**config.mk**
```make
export PLATFORM = ihp-sg13g2
export DESIGN_NAME = fmul_pipe
export DESIGN_NICKNAME = d
export VERILOG_FILES = /design/src/rtl/fmul_pkg.sv /design/src/rtl/fp_classify.sv /design/src/rtl/fmul_pipe.sv
export SDC_FILE = /design/constraint.sdc
export NUM_CORES = 2
export LEC_CHECK = 0
export BUFFER_PORTS_ARGS = -buffer_cell sg13g2_buf_4
export CAP_MARGIN = 10
export CORE_MARGIN = 24
export CORE_UTILIZATION = 50
export CTS_BUF_LIST = sg13g2_buf_4 sg13g2_buf_8
export DETAILED_ROUTE_END_ITERATION = 8
export PLACE_DENSITY = 0.65
export SLEW_MARGIN = 20
export SYNTH_ARGS = -nofsm -noshare
export SYNTH_HDL_FRONTEND = slang
export SYNTH_SLANG_ARGS = --single-unit
```
**constraint.sdc**
```tcl
create_clock -name clk -period 6.7 [get_ports clk]
set_input_delay 2.01 -clock clk [delete_from_list [all_inputs] [get_ports clk]]
set_output_delay 2.01 -clock clk [all_outputs]
set_load 0.05 [all_outputs]
```
**src/rtl/fmul_pkg.sv**
```systemverilog
// Shared types and derived-constant helpers for the pipelined FP multiplier.
package fmul_pkg;

  typedef enum logic [1:0] {
    FP_ZERO = 2'd0,
    FP_NORM = 2'd1,
    FP_INF  = 2'd2,
    FP_NAN  = 2'd3
  } fp_class_e;

  // Width-independent special-case summary carried down the pipe with each op.
  typedef struct packed {
    logic      sign;
    fp_class_e cls;
  } fp_kind_t;

  function automatic int unsigned bit_w(input int unsigned exp_w, input int unsigned m_w);
    return 32'd1 + exp_w + m_w;
  endfunction

  function automatic int unsigned bias(input int unsigned exp_w);
    return (32'd1 << (exp_w - 32'd1)) - 32'd1;
  endfunction

  function automatic int unsigned exp_max(input int unsigned exp_w);
    return (32'd1 << exp_w) - 32'd1;
  endfunction

  // Class of the product, resolved with NaN > inf > zero precedence.
  function automatic fp_class_e combine_cls(input fp_class_e a, input fp_class_e b);
    if (a == FP_NAN || b == FP_NAN ||
        (a == FP_INF && b == FP_ZERO) || (a == FP_ZERO && b == FP_INF)) return FP_NAN;
    if (a == FP_INF || b == FP_INF) return FP_INF;
    if (a == FP_ZERO || b == FP_ZERO) return FP_ZERO;
    return FP_NORM;
  endfunction

endpackage

```
**src/rtl/fp_classify.sv**
```systemverilog
// Combinational operand classifier; denormals are treated as zero.
module fp_classify
  import fmul_pkg::*;
#(
  parameter int unsigned EXP_W = 8,
  parameter int unsigned M_W   = 23
) (
  input  logic [EXP_W-1:0] exp_i,
  input  logic [M_W-1:0]   man_i,
  output fp_class_e        cls_c
);

  always_comb begin
    cls_c = FP_NORM;
    if (exp_i == '0) begin
      cls_c = FP_ZERO;
    end else if (&exp_i) begin
      cls_c = (man_i == '0) ? FP_INF : FP_NAN;
    end
  end

endmodule

```
**src/rtl/fmul_pipe.sv**
```systemverilog
// Three-stage floating-point multiplier with valid/ready flow control and tag passthrough.
// Build option FMUL_PIPE_RNE_EN selects round-to-nearest-even; default build truncates.
module fmul_pipe
  import fmul_pkg::*;
#(
  parameter int unsigned EXP_W = 8,
  parameter int unsigned M_W   = 23,
  parameter int unsigned TAG_W = 4
) (
  input  logic                 clk,
  input  logic                 rst_n,
  input  logic                 in_valid,
  output logic                 in_ready,
  input  logic [EXP_W+M_W:0]   a_in,
  input  logic [EXP_W+M_W:0]   b_in,
  input  logic [TAG_W-1:0]     tag_in,
  output logic                 out_valid,
  input  logic                 out_ready,
  output logic [EXP_W+M_W:0]   result,
  output logic [TAG_W-1:0]     tag_out,
  output logic                 flag_ovf,
  output logic                 flag_unf
);

  localparam int unsigned BIT_W   = bit_w(EXP_W, M_W);
  localparam int unsigned BIAS    = bias(EXP_W);
  localparam int unsigned EXP_MAX = exp_max(EXP_W);
  localparam int unsigned SEW     = EXP_W + 2;
  localparam int unsigned PW      = 2 * (M_W + 1);

  typedef struct packed {
    logic             valid;
    fp_kind_t         kind;
    logic [SEW-1:0]   exp;
    logic [PW-1:0]    prod;
    logic [TAG_W-1:0] tag;
  } s1_t;

  typedef struct packed {
    logic             valid;
    fp_kind_t         kind;
    logic [SEW-1:0]   exp;
    logic [M_W-1:0]   frac;
`ifdef FMUL_PIPE_RNE_EN
    logic             guard;
    logic             sticky;
`endif
    logic [TAG_W-1:0] tag;
  } s2_t;

  typedef struct packed {
    logic             valid;
    logic [BIT_W-1:0] res;
    logic [TAG_W-1:0] tag;
    logic             ovf;
    logic             unf;
  } s3_t;

  s1_t            s1_d, s1_q;
  s2_t            s2_d, s2_q;
  s3_t            s3_d, s3_q;
  logic           adv_c;
  fp_class_e      cls_a_c, cls_b_c;
  logic [M_W:0]   mant_r_c;
  logic [SEW-1:0] exp_r_c;

  // Whole pipe moves together; a stalled output freezes every stage.
  assign adv_c    = ~s3_q.valid | out_ready;
  assign in_ready = adv_c;

  fp_classify #(.EXP_W(EXP_W), .M_W(M_W)) u_cls_a (
    .exp_i (a_in[M_W +: EXP_W]),
    .man_i (a_in[M_W-1:0]),
    .cls_c (cls_a_c)
  );

  fp_classify #(.EXP_W(EXP_W), .M_W(M_W)) u_cls_b (
    .exp_i (b_in[M_W +: EXP_W]),
    .man_i (b_in[M_W-1:0]),
    .cls_c (cls_b_c)
  );

  // Stage 1: classify, sign, biased exponent sum, full mantissa product.
  always_comb begin
    s1_d           = '0;
    s1_d.valid     = in_valid;
    s1_d.kind.sign = a_in[BIT_W-1] ^ b_in[BIT_W-1];
    s1_d.kind.cls  = combine_cls(cls_a_c, cls_b_c);
    s1_d.exp       = SEW'(a_in[M_W +: EXP_W]) + SEW'(b_in[M_W +: EXP_W]) - SEW'(BIAS);
    s1_d.prod      = PW'({1'b1, a_in[M_W-1:0]}) * PW'({1'b1, b_in[M_W-1:0]});
    s1_d.tag       = tag_in;
  end

  // Stage 2: product lies in [1,4); normalise to [1,2) and split off G/S.
  always_comb begin
    s2_d       = '0;
    s2_d.valid = s1_q.valid;
    s2_d.kind  = s1_q.kind;
    s2_d.tag   = s1_q.tag;
    s2_d.exp   = s1_q.exp + SEW'(s1_q.prod[PW-1]);
    if (s1_q.prod[PW-1]) begin
      s2_d.frac   = s1_q.prod[PW-2 -: M_W];
`ifdef FMUL_PIPE_RNE_EN
      s2_d.guard  = s1_q.prod[PW-2-M_W];
      s2_d.sticky = |s1_q.prod[PW-3-M_W:0];
`endif
    end else begin
      s2_d.frac   = s1_q.prod[PW-3 -: M_W];
`ifdef FMUL_PIPE_RNE_EN
      s2_d.guard  = s1_q.prod[PW-3-M_W];
      s2_d.sticky = |s1_q.prod[PW-4-M_W:0];
`endif
    end
  end

`ifdef FMUL_PIPE_RNE_EN
  assign mant_r_c = {1'b0, s2_q.frac} + (M_W+1)'(s2_q.guard & (s2_q.sticky | s2_q.frac[0]));
`else
  logic unused_lsb_c;
  assign unused_lsb_c = ^s1_q.prod[M_W-1:0];
  assign mant_r_c     = {1'b0, s2_q.frac};
`endif

  // Rounding carry turns 1.11..1 into 10.0; fraction is already zero then.
  assign exp_r_c = s2_q.exp + SEW'(mant_r_c[M_W]);

  // Stage 3: special values first, then exponent range, then normal pack.
  always_comb begin
    s3_d       = '0;
    s3_d.valid = s2_q.valid;
    s3_d.tag   = s2_q.tag;
    if (s2_q.kind.cls == FP_NAN) begin
      s3_d.res = {1'b0, {EXP_W{1'b1}}, 1'b1, {(M_W-1){1'b0}}};
    end else if (s2_q.kind.cls == FP_INF) begin
      s3_d.res = {s2_q.kind.sign, {EXP_W{1'b1}}, {M_W{1'b0}}};
    end else if (s2_q.kind.cls == FP_ZERO) begin
      s3_d.res = {s2_q.kind.sign, {(BIT_W-1){1'b0}}};
    end else if (!exp_r_c[SEW-1] && (exp_r_c >= SEW'(EXP_MAX))) begin
      s3_d.res = {s2_q.kind.sign, {EXP_W{1'b1}}, {M_W{1'b0}}};
      s3_d.ovf = 1'b1;
    end else if (exp_r_c[SEW-1] || (exp_r_c == '0)) begin
      s3_d.res = {s2_q.kind.sign, {(BIT_W-1){1'b0}}};
      s3_d.unf = 1'b1;
    end else begin
      s3_d.res = {s2_q.kind.sign, exp_r_c[EXP_W-1:0], mant_r_c[M_W-1:0]};
    end
  end

  always_ff @(posedge clk or negedge rst_n) begin
    if (!rst_n) begin
      s1_q <= '0;
      s2_q <= '0;
      s3_q <= '0;
    end else if (adv_c) begin
      s1_q <= s1_d;
      s2_q <= s2_d;
      s3_q <= s3_d;
    end
  end

  assign out_valid = s3_q.valid;
  assign result    = s3_q.res;
  assign tag_out   = s3_q.tag;
  assign flag_ovf  = s3_q.ovf;
  assign flag_unf  = s3_q.unf;

endmodule

```
==> results.cfg <==
[worst_setup_path]
max_fo_critical_path = 8
critical_path.slowest_cell = sg13g2_or3_1
worst_setup_path_end_kind = register
startpoint = b_in[7]
cp.arrival_ns = 6.60
critical_path_required_ns = 6.87
slowest_delay_ns = 0.23
reg2regPathDepth = 9
crit_path_frequent_cell = sg13g2_o21ai_1
crit_reg_reg_startpoint = out_valid
setup.worst_path.end = s1_q[48]
critPathLaunchType = primary input
timing_worst_setup_path_type = in2reg
reg2reg_setup_slack_ns = 4.91
worst_r2r_endpoint = s1_q[48]

[synth]
top_count_cell_post_synth = sg13g2_nand2_1
count_of_synthesis_stage_warnings_from_yosys = 1
commonest_cells_in_the_netlist = 912 x sg13g2_nand2_1, 712 x sg13g2_xnor2_1, 613 x sg13g2_o21ai_1, 376 x sg13g2_a21oi_1, 374 x sg13g2_nor2_1
postSynthCellCount = 5576
dominantRegCellSynth = sg13g2_dfrbpq_1
synth-seq-cells = 123
syn_area_mm2 = 0.0620
yosysTopAreaCellShare_pct = 16.7
yosys-top-cells-area = sg13g2_xnor2_1 17%, sg13g2_nand2_1 11%, sg13g2_dfrbpq_1 9.7%, sg13g2_o21ai_1 9.0%, sg13g2_xor2_1 6.1%
yosysUniqueCellTypes = 38
ys_seq_area_share_pct = 9.71
synth_area_leader_cell = sg13g2_xnor2_1
synth.avg_cell_area_um2 = 11.1
synth_fp_nets = 5648

[sta]
hold_viol = 0
final_max_slew_viol_count = 0
maxSlewHeadroom_pct = 81.1
clock-skew-final_ns = 0.00603
period_minus_slack_ns = 6.43
report.final.setup_viol = 0
tightest_slew_ns = 0.474
final.period_utilization_pct = 96.0
max_freq_ghz = 0.156
fanout_violations = 1
setup_ws_ns = 0.271

[global_route]
grt_usage_pct = 10.8
global_route_total_overflow = 0
antenna_found_initial = 0
first_global_vias = 34764
grt_max_degree = 17
first_pass_grt_wire_length_um = 217000

[floorplanning]
die_w_um = 400
top_level_ports = 112
std_cell_rows = 92
initial_core_util_pct = 50.7
core_area_mm2 = 0.122
tapCellCount = 0
floorplan.die_area_mm2 = 0.160
fp.dieH_um = 400

[cells_and_area]
fillers = 7652
antenna_cells = 0
final_nets = 6103
layout-drive-gt1-share_pct = 6.00
area.growth.synth_to_final_pct = 4.99

[cts]
cts_htree_levels = 5
cts-root-to-sink-buffers = 3
clkSinkCount = 123
hold_bufs_at_cts = 0
clkSlewWorstSetupHoldPaths_ns = 0.02
cts_tree = done
clock-root-buffer = sg13g2_buf_8
cts_inserted_buffers = 49
worstSkewPairLatency_ns = 0.30

[drt]
drt_first_iter_violations = 2498
detailedRoute.firstPassIterationCount = 5
route.detailed.drc = 0
average_wire_per_standard_cell_um = 22.9
route.vias.total = 37873
drt.antenna.violating_nets = 0
drt-total-wl_um = 138000
detail_route.vias_per_cell = 6.28

[placed_design]
detailedPlace.worstSlack_ns = -0.146
io_buffer_count = 111
hpwlAfterDp_um = 117000
gp_routability_congestion = 0.496

[run_status]
violations = max-fanout violations
run_status = finished, violations left

[flow_run]
maxCapViolCount = 0

[min_path]
hp-class = reg2reg
whs_path_depth = 2
-- what timing repair did --
item / 4_1_cts / 5_1_grt
setup endpoints to repair: 0 / 11
resized for setup: 0 / 53
setup buffers: 0 / 93
-- how the worst min path moves through the flow --
| stage | startpoint | end |
|---|---|---|
| after floorplan | s1_q[58] | s1_q[58] |
| after global placement | mant_r_c[0] | mant_r_c[0] |
| after detailed placement | mant_r_c[4] | mant_r_c[4] |
| after CTS | mant_r_c[2] | mant_r_c[2] |
| after global routing | mant_r_c[6] | result[6] |
| final | mant_r_c[4] | mant_r_c[4] |
-- worst max-delay path: cells and delay by family --
kind	cells	cell delay (ns)
AO/OA/AOI/OAI	11	1.33
XOR/XNOR	6	1.05
buffers and inverters	9	1.06
AND/OR/NAND/NOR	8	1.14
-- flip-flops by register name, indices dropped and copies added, names as in the netlist --
register	count
flag_ovf	1
flag_unf	1
mant_r_c	23
out_valid	1
result	32
s1_q	43
s2_q	18
tag_out	4
-- cells by family (layout without fill, tap and decap cells) --
kind of cell | Yosys count | count (layout) | synth area share [%]
and+or+nand+nor | 2362 | 2362 | 32.2
DFF | 123 | 123 | 9.71
xor gates and xnor gates | 974 | 974 | 22.8
muxes | 56 | 56 | 1.64
buffers and inverters | 716 | 1174 | 12.1
AOI/OAI and AO/OA | 1345 | 1345 | 21.5
-- stage by stage --
stage / instances / TNS, ns / utilization [%] / hold slack, ns / area, µm²
finish: 6034 / 0 / 53.2 / 0.282 / 65100
global route: 6034 / -0.0974 / 53.2 / 0.297 / 65100
CTS: 5941 / 0 / 52.4 / 0.283 / 64200
detailed placement: 5887 / -0.606 / 51.5 / 0.277 / 63000
global placement: 5887 / -0.00803 / 51.5 / 0.273 / 63000
floorplan: 5576 / 0 / - / 0.262 / 62000
-- layout by cell type (no fill, tap or decap), types with 8 or more instances in the layout --
cell / synthesis / final
sg13g2_a22oi_1: 145 / 145
sg13g2_xor2_1: 262 / 262
sg13g2_buf_8: 97 / 66
sg13g2_a221oi_1: 68 / 68
sg13g2_or3_1: 30 / 30
sg13g2_a21o_1: 134 / 133
sg13g2_and4_1: 20 / 20
sg13g2_xnor2_1: 712 / 712
sg13g2_nor3_1: 96 / 92
sg13g2_mux2_1: 56 / 56
sg13g2_nand3b_1: 29 / 29
sg13g2_nor2_1: 374 / 374
sg13g2_or2_1: 142 / 142
sg13g2_nor4_2: 5 / 12
sg13g2_nand2_2: 8 / 10
sg13g2_nand4_1: 96 / 96
sg13g2_buf_1: 302 / 720
sg13g2_dfrbpq_1: 123 / 123
sg13g2_nor2b_1: 94 / 94
sg13g2_buf_4: 68 / 122
sg13g2_nand2_1: 912 / 910
sg13g2_and2_1: 194 / 194
sg13g2_o21ai_1: 613 / 613
sg13g2_a21oi_2: 9 / 17
sg13g2_or4_1: 8 / 8
sg13g2_and3_1: 36 / 36
sg13g2_nor4_1: 42 / 35
sg13g2_buf_2: 96 / 116
sg13g2_nand2b_1: 104 / 103
sg13g2_nand3_1: 164 / 164
sg13g2_inv_1: 140 / 145
sg13g2_a21oi_1: 376 / 368
-- layout make-up --
class	count	area, µm²	area share [%]
inverter	144	791	1.21
multi-input combinational	4737	48600	74.7
timing repair buffer	976	8500	13.0
sequential	123	6030	9.25
clock buffer	49	1160	1.77
clock inverter	5	27.2	0.0418
-- metal layers --
metal   vias up  wire length, µm  global-route usage (%)
Metal3     1298            53600                    15.3
Metal4       15             9620                   0.379
Metal1    19542                -                       -
Metal5        -               73                       0
Metal2    17018            75100                    28.9
Power is left out: the tool's default activity adds up to more than one toggle a clock period on the data nets, which glitch-free logic cannot reach.
